[config.mk]
export PLATFORM = asap7
export DESIGN_NAME = branch_resolve_ctrl
export DESIGN_NICKNAME = d
export VERILOG_FILES = /design/src/rtl/branch_ctrl_pkg.sv /design/src/rtl/branch_cond_eval.sv /design/src/rtl/branch_resolve_ctrl.sv
export SDC_FILE = /design/constraint.sdc
export NUM_CORES = 1
export LEC_CHECK = 0
export BUFFER_PORTS_ARGS = -buffer_cell BUFx4_ASAP7_75t_R
export CORE_ASPECT_RATIO = 0.6
export CORE_UTILIZATION = 43
export CORNER = BC
export CTS_CLUSTER_DIAMETER = 25
export DETAILED_ROUTE_END_ITERATION = 12
export PLACE_DENSITY_LB_ADDON = 0.15
export SLEW_MARGIN = 10
export SYNTH_ARGS = -nofsm -noshare
export SYNTH_HDL_FRONTEND = slang
export SYNTH_SLANG_ARGS = --single-unit
[constraint.sdc]
# times in ps, capacitances in fF
create_clock -name clk -period 770 [get_ports clk]
set_input_delay 154 -clock clk [delete_from_list [all_inputs] [get_ports clk]]
set_output_delay 154 -clock clk [all_outputs]
set_load 3 [all_outputs]
[src/rtl/branch_ctrl_pkg.sv]
// Shared types and constants for the EX-stage branch resolution controller.
// Holds the controller state enum, RV32I branch condition codes and the PC step.
package branch_ctrl_pkg;

   typedef enum logic [1:0] {
      ST_IDLE,
      ST_EVAL,
      ST_REDIRECT,
      ST_FLUSH
   } state_t;

   localparam logic [2:0] COND_EQ  = 3'd0;
   localparam logic [2:0] COND_NE  = 3'd1;
   localparam logic [2:0] COND_LT  = 3'd2;
   localparam logic [2:0] COND_GE  = 3'd3;
   localparam logic [2:0] COND_LTU = 3'd4;
   localparam logic [2:0] COND_GEU = 3'd5;

   localparam logic [31:0] PC_INC = 32'd4;

endpackage

[src/rtl/branch_cond_eval.sv]
// Combinational RV32I branch condition evaluator.
// Computes all six relations once and selects by cond; codes 6/7 flag illegal.
module branch_cond_eval
   import branch_ctrl_pkg::*;
(
   input  logic [2:0]  cond,
   input  logic [31:0] a,
   input  logic [31:0] b,
   output logic        taken,
   output logic        illegal
);

   logic rel_eq;
   logic rel_lt;
   logic rel_ltu;

   assign rel_eq  = (a == b);
   assign rel_lt  = ($signed(a) < $signed(b));
   assign rel_ltu = (a < b);

   always_comb begin
      // NOTE: defaults first, so every path assigns every output and no latch is inferred.
      taken   = 1'b0;
      illegal = 1'b0;
      case (cond)
         COND_EQ:  taken = rel_eq;
         COND_NE:  taken = !rel_eq;
         COND_LT:  taken = rel_lt;
         COND_GE:  taken = !rel_lt;
         COND_LTU: taken = rel_ltu;
         COND_GEU: taken = !rel_ltu;
         default:  illegal = 1'b1;
      endcase
   end

endmodule

[src/rtl/branch_resolve_ctrl.sv]
// EX-stage branch/jump resolver: evaluate, compare with prediction, redirect and flush.
// Optional statistics counters are built only when BRANCH_STATS_EN is defined.
module branch_resolve_ctrl
   import branch_ctrl_pkg::*;
#(
   parameter int unsigned FLUSH_CYCLES = 2,
   parameter int unsigned CNT_W        = 32
) (
   input  logic             clk,
   input  logic             rst,
   input  logic             br_valid,
   output logic             br_ready,
   input  logic [2:0]       br_cond,
   input  logic             br_is_jump,
   input  logic [31:0]      br_rs1,
   input  logic [31:0]      br_rs2,
   input  logic [31:0]      br_pc,
   input  logic [31:0]      br_offset,
   input  logic             br_pred_taken,
   output logic             res_valid,
   output logic             res_taken,
   output logic             res_mispredict,
   output logic             res_illegal,
   output logic             redirect_valid,
   input  logic             redirect_ready,
   output logic [31:0]      redirect_pc,
   output logic             flush,
   output logic             stall,
   output logic [CNT_W-1:0] stat_branches,
   output logic [CNT_W-1:0] stat_mispredicts
);

   localparam logic [3:0] FLUSH_LOAD = 4'(FLUSH_CYCLES);

   state_t      state;
   state_t      state_nxt;

   logic [2:0]  q_cond;
   logic        q_jump;
   logic [31:0] q_rs1;
   logic [31:0] q_rs2;
   logic [31:0] q_pc;
   logic [31:0] q_offset;
   logic        q_pred;
   logic [3:0]  flush_cnt;

   logic        eval_taken;
   logic        eval_illegal;
   logic        taken;
   logic        illegal;
   logic        mispredict;
   logic [31:0] target;
   logic [31:0] fallthrough;

   branch_cond_eval u_cond_eval (
      .cond    (q_cond),
      .a       (q_rs1),
      .b       (q_rs2),
      .taken   (eval_taken),
      .illegal (eval_illegal)
   );

   // Jumps override the condition; an illegal code only matters for real branches.
   assign taken       = q_jump | eval_taken;
   assign illegal     = !q_jump & eval_illegal;
   assign mispredict  = taken ^ q_pred;
   assign target      = q_pc + q_offset;
   assign fallthrough = q_pc + PC_INC;

   always_ff @(posedge clk) begin
      // NOTE: sequential state uses non-blocking assignments so every register sees pre-edge values.
      if (rst) state <= ST_IDLE;
      else     state <= state_nxt;
   end

   // NOTE: capture registers are pure datapath, only read after a load, so they carry no reset.
   always_ff @(posedge clk) begin
      if (state == ST_IDLE && br_valid) begin
         q_cond   <= br_cond;
         q_jump   <= br_is_jump;
         q_rs1    <= br_rs1;
         q_rs2    <= br_rs2;
         q_pc     <= br_pc;
         q_offset <= br_offset;
         q_pred   <= br_pred_taken;
      end
   end

   always_ff @(posedge clk) begin
      if (rst) begin
         redirect_pc <= '0;
         flush_cnt   <= '0;
      end else begin
         if (state == ST_EVAL) redirect_pc <= taken ? target : fallthrough;
         if (state == ST_REDIRECT && redirect_ready) flush_cnt <= FLUSH_LOAD;
         else if (state == ST_FLUSH)                 flush_cnt <= flush_cnt - 4'd1;
      end
   end

   always_comb begin
      state_nxt      = state;
      br_ready       = 1'b0;
      res_valid      = 1'b0;
      res_taken      = 1'b0;
      res_mispredict = 1'b0;
      res_illegal    = 1'b0;
      redirect_valid = 1'b0;
      flush          = 1'b0;
      case (state)
         ST_IDLE: begin
            br_ready = 1'b1;
            if (br_valid) state_nxt = ST_EVAL;
         end
         ST_EVAL: begin
            res_valid      = 1'b1;
            res_taken      = taken;
            res_mispredict = mispredict;
            res_illegal    = illegal;
            state_nxt      = mispredict ? ST_REDIRECT : ST_IDLE;
         end
         ST_REDIRECT: begin
            redirect_valid = 1'b1;
            if (redirect_ready) state_nxt = ST_FLUSH;
         end
         ST_FLUSH: begin
            flush = 1'b1;
            if (flush_cnt == 4'd1) state_nxt = ST_IDLE;
         end
         default: state_nxt = ST_IDLE;
      endcase
   end

   assign stall = !br_ready;

`ifdef BRANCH_STATS_EN
   always_ff @(posedge clk) begin
      if (rst) begin
         stat_branches    <= '0;
         stat_mispredicts <= '0;
      end else if (res_valid) begin
         stat_branches <= stat_branches + CNT_W'(1);
         if (res_mispredict) stat_mispredicts <= stat_mispredicts + CNT_W'(1);
      end
   end
`else
   assign stat_branches    = '0;
   assign stat_mispredicts = '0;
`endif

endmodule
After elaboration in Yosys (flattened, before gate mapping)
Cells that the tools add are included.
- output and inout bits: 104
- input bits: 137
- register bits: 171
- word-level logic and storage cells: 62
- $lt $le $gt $ge: 2
- equal/unequal tests: 13
- bitwise gates (word level): 3
- $add $sub $neg: 3
- reduce and logical (&&, ||, !) cells: 13
- mux-type cells: 17
- operators with widths (kind ; number):
    $lt A32 B32 Y1 ; 2
    $add A32 B3 Y32 const B ; 1
    $add A32 B32 Y32 ; 1
    $eq A32 B32 Y1 ; 1
    $mux W32 ; 1
    $mux W2 ; 6
    $mux W1 ; 8
    $pmux W2 S4 ; 1
    $eq A3 B2 Y1 const B ; 2
    $eq A3 B3 Y1 const B ; 2
    $pmux W1 S6 ; 1
    $reduce_or A6 Y1 ; 1
    $logic_not A1 Y1 ; 5
    $eq A2 B2 Y1 const B ; 2
    $eq A4 B1 Y1 const B ; 1
    $ne A2 B2 Y1 const B ; 2
    $sub A4 B1 Y4 const B ; 1
    $eq A3 B1 Y1 const B ; 1
    $logic_not A3 Y1 ; 1
    $reduce_and A3 Y1 ; 1
    $eq A2 B1 Y1 const B ; 1
    $logic_and A1 B1 Y1 ; 2
    $logic_not A2 Y1 ; 1
    $ne A2 B1 Y1 const B ; 1
    other kinds (5) ; 5

Longest topological paths before layout
Gate-level depths: netlist (run 1).
- depth in word-level cells: 7
- mapped depth: 12
- depth with buffers taken out: 12

Cells and area by module
A second synthesis (run 1) with hierarchy kept.
- cell total of the unflattened synthesis: 1485
- area total of the unflattened synthesis: 174.829 um2
- by module, submodules not included (module ; cells each ; sequential area each (um2) ; instances ; area an instance (um2)):
    branch_resolve_ctrl ; 1283 ; 49.864 ; 1 ; 152.959
    branch_cond_eval ; 202 ; 0.000 ; 1 ; 21.870

Worst setup path before layout (run 1)
No wires, ideal clock.
- path type: flip-flop to output port
- from: register q_rs2[29]
- to: output res_mispredict
- cell stages (with the launch flop): 11
- data required time: 616.0 ps
- data arrival time: 287.8 ps
- slack: 328.2 ps
- buffers on the path: 1
- cell sequence: DFFHQNx1 XNOR2x2 AND4x1 AND4x1 AND5x1 XNOR2x2 AO221x1 OR4x1 BUFx2 OR3x1 AOI21x1
- longest elaborated chain between the ends: 6
- elaborated cells between the ends (all ways): 10
- those cells by class: 2 x order compare; 1 x eq/ne; 2 x mux; 2 x bitwise; 3 x reduce/logical
- ends and longest elaborated chain (element ; line ; RTL):
    from (decl) ; branch_resolve_ctrl.sv:41 ; logic [31:0] q_rs2;
    from (signal assigned) ; branch_resolve_ctrl.sv:82 ; q_rs2 <= br_rs2;
    $lt A32 B32 Y1, or another cell as far along ; branch_cond_eval.sv:19 ; assign rel_ltu = (a < b);
    $logic_not A1 Y1 (on tied branches) ; branch_cond_eval.sv:31, branch_cond_eval.sv:27, branch_cond_eval.sv:29 ;
    $pmux W1 S6 * ; branch_cond_eval.sv:25 ; case (cond)
    $or A1 B1 Y1 * ; branch_resolve_ctrl.sv:64 ; assign taken = q_jump | eval_taken;
    $xor A1 B1 Y1 * ; branch_resolve_ctrl.sv:66 ; assign mispredict = taken ^ q_pred;
    $mux W1 * ; branch_resolve_ctrl.sv:109 ; case (state)
    to (decl) ; branch_resolve_ctrl.sv:22 ; output logic res_mispredict,
Every way passes the cells marked *; elsewhere a longest branch is shown, timed or not.

Worst setup path in the final report (run 1)
- from: register q_rs2[19]
- to: output res_taken
- longest elaborated chain between the ends: 5
- elaborated cells between the ends (all ways): 9
- those cells by class: 2 x order compare; 1 x eq/ne; 2 x mux; 1 x bitwise; 3 x reduce/logical
- ends and longest elaborated chain (element ; line ; RTL):
    $lt A32 B32 Y1, or another cell as far along ; branch_cond_eval.sv:19 ;
    $logic_not A1 Y1 (on tied branches) ; branch_cond_eval.sv:31, branch_cond_eval.sv:27, branch_cond_eval.sv:29 ;
    $pmux W1 S6 * ; branch_cond_eval.sv:25 ;
    $or A1 B1 Y1 * ; branch_resolve_ctrl.sv:64 ;
    $mux W1 * ; branch_resolve_ctrl.sv:109 ;
    to (decl) ; branch_resolve_ctrl.sv:21 ; output logic res_taken,
Marks and branches as above.

==> results of run 1 <==
-- cell type report --
type                    count  area, sq um
clock inverters             7        0.758
clock buffers              25         7.07
multi-input cells         909         98.6
repair buffers            180         18.4
inverters                 102         4.46
tie cells                  64         2.80
fillers                  1977          188
well taps                 138         4.02
flip-flops and latches    171         49.9
-- cells in the mapped netlist, drive strengths merged (3+ instances only) --
library cell and n:
NAND2 43, OR3 41, DFFHQN 171, OR2 39, XNOR2 56, AO21 179
OR5 5, AND2 41, MAJ 36, OA21 48, OAI21 19, NOR3 5
AO211 5, AND4 26, BUF 150, OA31 9, AO22 19, AOI21 10
AO221 7, NOR2 148, OR4 17, AO32 10, AOI211 17, NAND3 7
AND3 42, XOR2 37, OA211 20, OA22 7, AOI221 5, AND5 4
INV 102, OA221 3
-- worst paths after layout --
check / to / slack [ps]
worst max register to register: redirect_pc[18]$_SDFFE_PP0P_ / 271
worst min-delay path: redirect_pc[5]$_SDFFE_PP0P_ / 41
worst min register to register: redirect_pc[5]$_SDFFE_PP0P_ / 41
worst max-delay path: res_taken / 190
-- metrics by stage --
| step | hold WS [ps] | setup WS (ps) | util [%] |
|---|---|---|---|
| final | 41.3 | 190 | 49.8 |
| after global routing | 43.0 | 179 | 49.8 |
| after CTS | 41.3 | 193 | 49.8 |
| after detailed placement | 41.0 | 261 | 47.7 |
| after global placement | 40.5 | 266 | 47.7 |
| after floorplan | 39.0 | 328 | - |
-- critical path, delay by kind of cell, from the launching register on --
kind / cells / cell delay, ps
compound gates: 2 / 41
xor+xnor: 2 / 53
buf+inv: 2 / 37
flops: 1 / 50
simple gates: 4 / 170
-- flip-flops by register name, summed over array words and instances, names as in the netlist --
register	count
flush_cnt	4
q_cond	3
q_jump	1
q_offset	32
q_pc	32
q_pred	1
q_rs1	32
q_rs2	32
redirect_pc	32
state	2
-- cells in the final DEF (no fill, tap or decap), drive strengths merged, types with 37 or more instances in the layout --
cell type	instances
OA21	48
AND2	41
NAND2	43
DFFHQN	171
XNOR2	56
NOR2	148
INV	109
AND3	42
BUF	205
OR2	39
XOR2	37
OR3	41
AO21	179
TIELO	64
-- power by group through the flow --
| stage | Sequential [mW] | Combinational (mW) | Clock (mW) |
|---|---|---|---|
| after CTS | 0.516 | 0.646 | 0.431 |
| after floorplan | 0.483 | 0.603 | 0 |
| final | 0.516 | 0.648 | 0.427 |
| after global placement | 0.523 | 0.644 | 0 |
| after detailed placement | 0.525 | 0.644 | 0 |
| after global routing | 0.521 | 0.675 | 0.442 |
-- cells by family (layout without fill, tap and decap cells) --
family          after synthesis  count (layout)  share of synthesized area [%]
flops                       171             171                           30.4
fa+ha+maj                    37              37                           3.01
other cells                   1              64                         0.0267
buf+inv                     252             314                           9.48
xor+xnor                     93              93                           9.10
simple gates                418             418                           23.4
compound gates              361             361                           24.6
-- metal layers --
layer / global-route usage, % / part of all wire, % / vias to the layer above
M1: - / - / 4652
M2: 26.2 / 48 / 6192
M3: 14.1 / 37 / 680
M4: 3.41 / 10 / 184
M5: 3.04 / 4.5 / 2
M6: 0 / 0 / 0
M7: 0 / 0 / -
==> impl_metrics.yaml, run 1 <==
yosys:
  synthTopCellsByArea: "DFFHQNx1, AO21x1, NOR2x1"
  synth_top_cell_by_area: "DFFHQNx1"
  postSynthAreaPerCell_sq_um: 0.123
  yosys_warnings: 1
  syn_area_sq_um: 164
  ys_seq_area_share_pct: 30.4
  synth_cell_types: 39
  netlist.area_leader.share_pct: 30.4
  ys.flop_type: "DFFHQNx1"
  synth_seq_cells: 171
  ys_async_sr_fraction_pct: 0
  syn-instance-count: 1333
global_route:
  grt_usage_pct: 9.39
  grt_max_degree: 83
  grt_first_pass_wirelength_um: 5580
  overflow: 0
  grt_pass1_vias: 10600
hold_path:
  hold_depth: 1
  hold_path_class: "reg2reg"
  hold_start: "redirect_pc[5]$_SDFFE_PP0P_"
setup_path:
  worst-setup-path-type: "reg2out"
  cp.arrival_ps: 426
  required_ps: 616
  cp_slowest_cell: "AND4x1"
  crit_fanout: 28
  critPathCaptureType: "output port"
  timing.rr.start: "q_rs2[19]$_DFFE_PP_"
  cp_common_cell: "AND4x1"
  critPathMaxStageDelay_ps: 82
  startpoint_type: "flop"
  crit_start: "q_rs2[19]$_DFFE_PP_"
  path_cells: "XNOR2x2 > AND4x1 > AND4x1 > AND5x1 > XNOR2x2 > AOI221x1 > AND4x1 > AO21x1 > INVx1 > BUFx4"
  reg2reg_depth: 10
power_and_ir_drop:
  p_clk_share_pct: 26.8
  ir_worst_vdd_mv: 2.89
  p_sw_share_pct: 34.2
  pwr-share-seq_pct: 32.4
  p_int_mw: 1.05
  power.leakage_nw: 118
  p_total_mw: 1.59
  p_per_area_mw_per_mm2: 8550
  combPwrFrac_pct: 40.8
  p_switching_mw: 0.544
cts:
  cts_made_buffers: 17
  clk_pin_slew_ps: 12
  post_cts_resized: 0
  clk_path_buf_depth: 2
  clkSinkCount: 171
  clock_latency_ps: 64
  cts_root_buf: "BUFx8"
  hold_buffers: 0
  cts_tree: "built"
  cts_setup_buffers: 0
  cts_max_level: 4
placement:
  port_buffers: 176
  placed_cells: 1564
  placed_area_sq_um: 178
  place_congestion: 0.561
  place_hpwl_um: 2840
routing:
  num_vias: 11700
  drt_iter0_drc: 209
  drtPass1Iterations: 4
  viasPerCell: 7.34
  m3_wirelength_um: 1360
  wire_per_inst_um: 2.30
  drc: 0
  wl_m2_um: 1770
  ant_nets: 0
  route.m4.wl_um: 375
  wl_um: 3670
sta:
  period_share_pct: 75.3
  worst_pin_slew_ps: 278
  fin_crit_ps: 580
  timing.fmax_mhz: 1720
  setup_viol: 0
  setup_tns_ps: 0
  hold_viol: 0
  slew_violations: 0
  fin_worst_skew_ps: 9.33
  rsz0062_at_grt: "false"
  relSlewSlack_pct: 13.1
run_status:
  status: "complete, no violations"
final_layout:
  antenna_cells: 0
  final_design_area_no_fill_sq_um: 186
  stdcell_count: 1596
  area_growth_pct: 13.4
  layout-drive-gt1-share_pct: 35.4
  nets: 1583
run:
  drv_cap: 0
die:
  row_count: 55
  fp.dieW_um: 27.2
  io_pins: 241
  die-area_sq_um: 466
  start_util_pct: 43.9
  coreArea_sq_um: 374
  die_h_um: 17.1
Power figures use the tool's default switching activity.
==> run 2, diff against run 1 <==
==> constraint.sdc (replaced) <==
# times in ps, capacitances in fF
create_clock -name clk -period 490 [get_ports clk]
set_input_delay 98 -clock clk [delete_from_list [all_inputs] [get_ports clk]]
set_output_delay 98 -clock clk [all_outputs]
set_load 3 [all_outputs]
==> impl_metrics.yaml, run 2 (synthesis results as in run 1) <==
run_status:
  status: "complete, no violations"
setup_path:
  cp.arrival_ps: 374
  reg2reg_depth: 12
  rrSetupSlack_ps: 91
  cp_slowest_cell: "DFFHQNx1"
  timing.rr.end: "redirect_pc[24]$_SDFFE_PP0P_"
  critPathCaptureType: "output port"
  startpoint_type: "flop"
  crit_fanout: 5
  crit_start: "q_rs2[22]$_DFFE_PP_"
  required_ps: 392
  crit_end: "res_mispredict"
  worst-setup-path-type: "reg2out"
  critPathMaxStageDelay_ps: 47
  timing.rr.start: "q_rs2[28]$_DFFE_PP_"
  path_cells: "XNOR2x2 > AND4x1 > AND4x1 > AND5x1 > XNOR2x2 > AO221x1 > OR4x2 > OR3x1 > AOI21x1 > BUFx4"
cts:
  cts_max_level: 4
  clock_latency_ps: 63
  cts_root_buf: "BUFx8"
  hold_buffers: 0
  cts_tree: "built"
  clk_path_buf_depth: 2
  clk_pin_slew_ps: 11
  clkSinkCount: 171
  cts_made_buffers: 17
final_layout:
  fill_cells: 1939
  antenna_cells: 0
  nets: 1591
  layout-drive-gt1-share_pct: 35.7
  final_design_area_no_fill_sq_um: 187
  final_cell_mix: "AO21x1, BUFx4, DFFHQNx1"
  area_growth_pct: 14.2
  final_common_cell: "AO21x1"
power_and_ir_drop:
  p_per_area_mw_per_mm2: 13300
  ir_worst_vdd_mv: 4.69
  power.leakage_nw: 119
sta:
  fin_worst_skew_ps: 6.94
  setup_tns_ps: 0
  worst_pin_slew_ps: 228
  fin_crit_ps: 472
  period_share_pct: 96.3
  slew_violations: 0
  rsz0062_at_grt: "false"
  relSlewSlack_pct: 28.9
  timing.fmax_mhz: 2120
  hold_viol: 0
  setup_viol: 0
routing:
  drt_iter0_drc: 293
  wire_per_inst_um: 2.32
  wl_um: 3720
  num_vias: 11900
  drc: 0
  drtPass1Iterations: 4
  viasPerCell: 7.41
  ant_nets: 0
hold_path:
  hold_depth: 1
  hold_path_class: "reg2reg"
global_route:
  grt_pass1_vias: 10800
  grt_max_degree: 80
  grt_first_pass_wirelength_um: 5690
  overflow: 0
  grt_usage_pct: 9.59
placement:
  place_hpwl_um: 2880
  placed_area_sq_um: 179
  place_congestion: 0.559
  port_buffers: 176
run:
  drv_cap: 0
die:
  die-area_sq_um: 466
  row_count: 55
  die_h_um: 17.1
  fp.dieW_um: 27.2
  coreArea_sq_um: 374
  start_util_pct: 43.9
  io_pins: 241
==> run 2: power by group <==
part	switching (mW)	internal (mW)
clock network	0.237	0.428
logic	0.461	0.563
registers	0.147	0.662
total	0.844	1.65
==> run 2: metrics by stage <==
| step | worst slack, ps | total power [mW] | utilization, % | hold WS, ps | instances |
|---|---|---|---|---|---|
| finish | 17.9 | 2.50 | 50.1 | 40.6 | 1602 |
| detailed placement | 63.6 | 1.84 | 47.9 | 40.6 | 1570 |
| global placement | 65.1 | 1.83 | 47.9 | 40.7 | 1570 |
| CTS | 4.45 | 2.50 | 50.0 | 41.1 | 1600 |
| global route | 4.53 | 2.58 | 50.1 | 43.3 | 1602 |
| floorplan | 104 | 1.71 | - | 39.0 | 1396 |
==> run 2: worst min path at each step <==
stage,from,end,slack [ps]
floorplan,redirect_pc[17]$_SDFFE_PP0P_,redirect_pc[17]$_SDFFE_PP0P_,39
global route,redirect_pc[5]$_SDFFE_PP0P_,redirect_pc[5]$_SDFFE_PP0P_,43
global placement,redirect_pc[5]$_SDFFE_PP0P_,redirect_pc[5]$_SDFFE_PP0P_,41
detailed placement,redirect_pc[5]$_SDFFE_PP0P_,redirect_pc[5]$_SDFFE_PP0P_,41
CTS,redirect_pc[5]$_SDFFE_PP0P_,redirect_pc[5]$_SDFFE_PP0P_,41
finish,redirect_pc[5]$_SDFFE_PP0P_,redirect_pc[5]$_SDFFE_PP0P_,41
==> run 2: area by class of cell <==
| class | instances | area (sq um) | share of cell area, % |
|---|---|---|---|
| Tie cell | 64 | 2.80 | 1.50 |
| Inverter | 102 | 4.46 | 2.38 |
| Clock buffer | 25 | 7.23 | 3.86 |
| Sequential cell | 171 | 49.9 | 26.6 |
| Clock inverter | 5 | 0.685 | 0.366 |
| Tap cell | 138 | 4.02 | 2.15 |
| Multi-Input combinational cell | 909 | 98.6 | 52.7 |
| Timing Repair Buffer | 188 | 19.5 | 10.4 |
==> run 2: worst max-delay path, delay by kind of cell (launching register included) <==
| family | cells | cell delay [ps] |
|---|---|---|
| xor+xnor | 2 | 54 |
| buf+inv | 1 | 23 |
| flops | 1 | 47 |
| simple gates | 5 | 150 |
| compound gates | 2 | 33 |
==> run 2: per-layer routing <==
layer | wire (um) | up-vias | track usage [%] | share of wire [%]
M1 | - | 4666 | - | -
M2 | 1830 | 6345 | 26.9 | 49
M3 | 1370 | 676 | 14.3 | 37
M4 | 343 | 180 | 3.27 | 9.2
M5 | 174 | 2 | 3.33 | 4.7
M6 | 0 | 0 | 0 | 0
M7 | 0 | - | 0 | 0
==> run 2: timing repair <==
action,CTS,global route
pin swaps,0,1
setup buffers,0,2
gates resized for setup,1,0
setup endpoints to repair,1,1
==> run 3, diff against run 2 <==
--- a/config.mk
+++ b/config.mk
@@ -10,6 +10,7 @@
 export CORE_UTILIZATION = 43
 export CORNER = BC
 export CTS_CLUSTER_DIAMETER = 25
+export CTS_CLUSTER_SIZE = 40
 export DETAILED_ROUTE_END_ITERATION = 12
 export PLACE_DENSITY_LB_ADDON = 0.15
 export SLEW_MARGIN = 10
==> constraint.sdc (replaced) <==
# times in ps, capacitances in fF
create_clock -name clk -period 465 [get_ports clk]
set_input_delay 93 -clock clk [delete_from_list [all_inputs] [get_ports clk]]
set_output_delay 93 -clock clk [all_outputs]
set_load 3 [all_outputs]
==> impl_metrics.yaml, run 3 (synthesis results as in run 1) <==
run_status:
  status: "complete, no violations"
cts:
  hold_buffers: 0
  clock_latency_ps: 63
  clkSinkCount: 171
  cts_max_level: 4
  cts_root_buf: "BUFx8"
  clk_path_buf_depth: 2
  cts_made_buffers: 17
  clk_pin_slew_ps: 12
  cts_tree: "built"
placement:
  place_congestion: 0.565
  port_buffers: 176
  place_hpwl_um: 2880
global_route:
  grt_pass1_vias: 10600
  grt_usage_pct: 9.62
  grt_first_pass_wirelength_um: 5710
  grt_max_degree: 90
  overflow: 0
sta:
  hold_viol: 0
  relSlewSlack_pct: 50.5
  fin_crit_ps: 452
  slew_violations: 0
  period_share_pct: 97.1
  fin_worst_skew_ps: 8.74
  setup_viol: 0
  setup_tns_ps: 0
  rsz0062_at_grt: "false"
  timing.fmax_mhz: 2210
  worst_pin_slew_ps: 158
final_layout:
  area_growth_pct: 14.9
  nets: 1599
  seq_area_sq_um: 49.9
  multi_input_area_sq_um: 98.6
  fill_cells: 1961
  antenna_cells: 0
  final_cell_mix: "AO21x1, BUFx4, DFFHQNx1"
  layout-drive-gt1-share_pct: 36.4
  final_common_cell: "AO21x1"
setup_path:
  critPathCaptureType: "output port"
  cp_slowest_cell: "DFFHQNx1"
  path_cells: "XNOR2x2 > AND4x1 > AND3x1 > AND5x1 > XNOR2x2 > AO221x1 > OR4x1 > OR3x1 > AOI21x1 > BUFx4f"
  cp_top_family: "simple AND/OR/NAND/NOR gates"
  crit_fanout: 4
  cp.arrival_ps: 359
  timing.rr.start: "q_pc[4]$_DFFE_PP_"
  startpoint_type: "flop"
  rrSetupSlack_ps: 78
  required_ps: 372
  worst-setup-path-type: "reg2out"
  cp_common_cell: "XNOR2x2"
  critPathMaxStageDelay_ps: 50
  timing.rr.end: "redirect_pc[25]$_SDFFE_PP0P_"
  reg2reg_depth: 10
  path_buf_inv: 1
hold_path:
  hold_path_end: "redirect_pc[5]$_SDFFE_PP0P_"
  hold_path_class: "reg2reg"
  hold_start: "redirect_pc[5]$_SDFFE_PP0P_"
  hold_depth: 1
run:
  drv_cap: 0
routing:
  viasPerCell: 7.32
  wl_um: 3730
  drt_iter0_drc: 322
  drc: 0
  wire_per_inst_um: 2.31
  num_vias: 11800
  ant_nets: 0
  drtPass1Iterations: 4
power_and_ir_drop:
  p_sw_share_pct: 34.1
  p_int_mw: 1.75
  pwr-share-seq_pct: 32.0
  p_per_area_mw_per_mm2: 14100
  p_switching_mw: 0.904
  p_clk_share_pct: 27.0
  combPwrFrac_pct: 41.1
  p_total_mw: 2.65
  power.leakage_nw: 120
  ir_worst_vdd_mv: 4.68
die:
  coreArea_sq_um: 374
  row_count: 55
  start_util_pct: 43.9
  die-area_sq_um: 466
  fp.dieW_um: 27.2
  die_h_um: 17.1
  io_pins: 241
[run 3: cell types whose count changed in the layout (fill, tap and decap cells not counted), sizes merged]
cell	delta
INV	+2
CKINVDC	+1
BUF	+7
[run 3: metal layers]
metal | GRT usage [%] | vias up | routed length [um]
M1 | - | 4684 | -
M2 | 26.3 | 6224 | 1760
M3 | 14.3 | 711 | 1370
M4 | 4.37 | 176 | 428
M5 | 3.04 | 0 | 168
M6 | 0 | 0 | 0
M7 | 0 | - | 0
[run 3: layout make-up]
type	count	share of cell area [%]
multi-input combinational	909	52.4
sequential	171	26.5
timing repair buffer	196	10.7
clock buffer	24	3.78
inverter	102	2.37
tap	138	2.14
tie	64	1.49
clock inverter	8	0.627
[run 3: how the worst max path moves through the flow]
stage	startpoint	end	cells past startpoint
final	q_rs1[11]$_DFFE_PP_	res_mispredict	10
after global routing	q_rs1[19]$_DFFE_PP_	res_mispredict	10
after CTS	q_rs1[19]$_DFFE_PP_	res_mispredict	10
after detailed placement	q_rs2[22]$_DFFE_PP_	res_mispredict	10
after global placement	q_rs2[22]$_DFFE_PP_	res_mispredict	10
after floorplan	q_rs2[29]$_DFFE_PP_	res_mispredict	10
[run 3: what timing repair did]
action                                  in CTS  in global routing
pin swaps                                    0                  3
endpoints found under the setup margin       1                  1
setup buffers                                6                  0
gates resized for setup                      1                  5
[run 3: power by group through the flow]
stage | sequential [mW] | combinational [mW] | clock (mW)
after floorplan | 0.799 | 0.999 | 0
after global placement | 0.863 | 1.07 | 0
after detailed placement | 0.864 | 1.08 | 0
after CTS | 0.847 | 1.09 | 0.722
after global routing | 0.857 | 1.13 | 0.741
final | 0.847 | 1.09 | 0.715
[run 3: worst register-to-register path, delay by kind of cell (launching register included)]
kind	cells	stage delay [ps]
AO/OA/AOI/OAI	2	39
XOR/XNOR	1	28
flip-flops	1	59
AND/OR/NAND/NOR	7	250
[run 3: metrics by stage]
stage	setup WS [ps]	util (%)	cell area [sq um]	std cells	hold WS, ps
2_1_floorplan	84.2	-	167	1396	39.0
3_3_place_gp	66.3	48.0	179	1574	40.9
3_5_place_dp	65.4	48.0	179	1574	41.1
4_1_cts	0.239	50.4	188	1612	41.3
5_1_grt	0.341	50.4	188	1612	41.4
6_report	13.4	50.4	188	1612	41.0
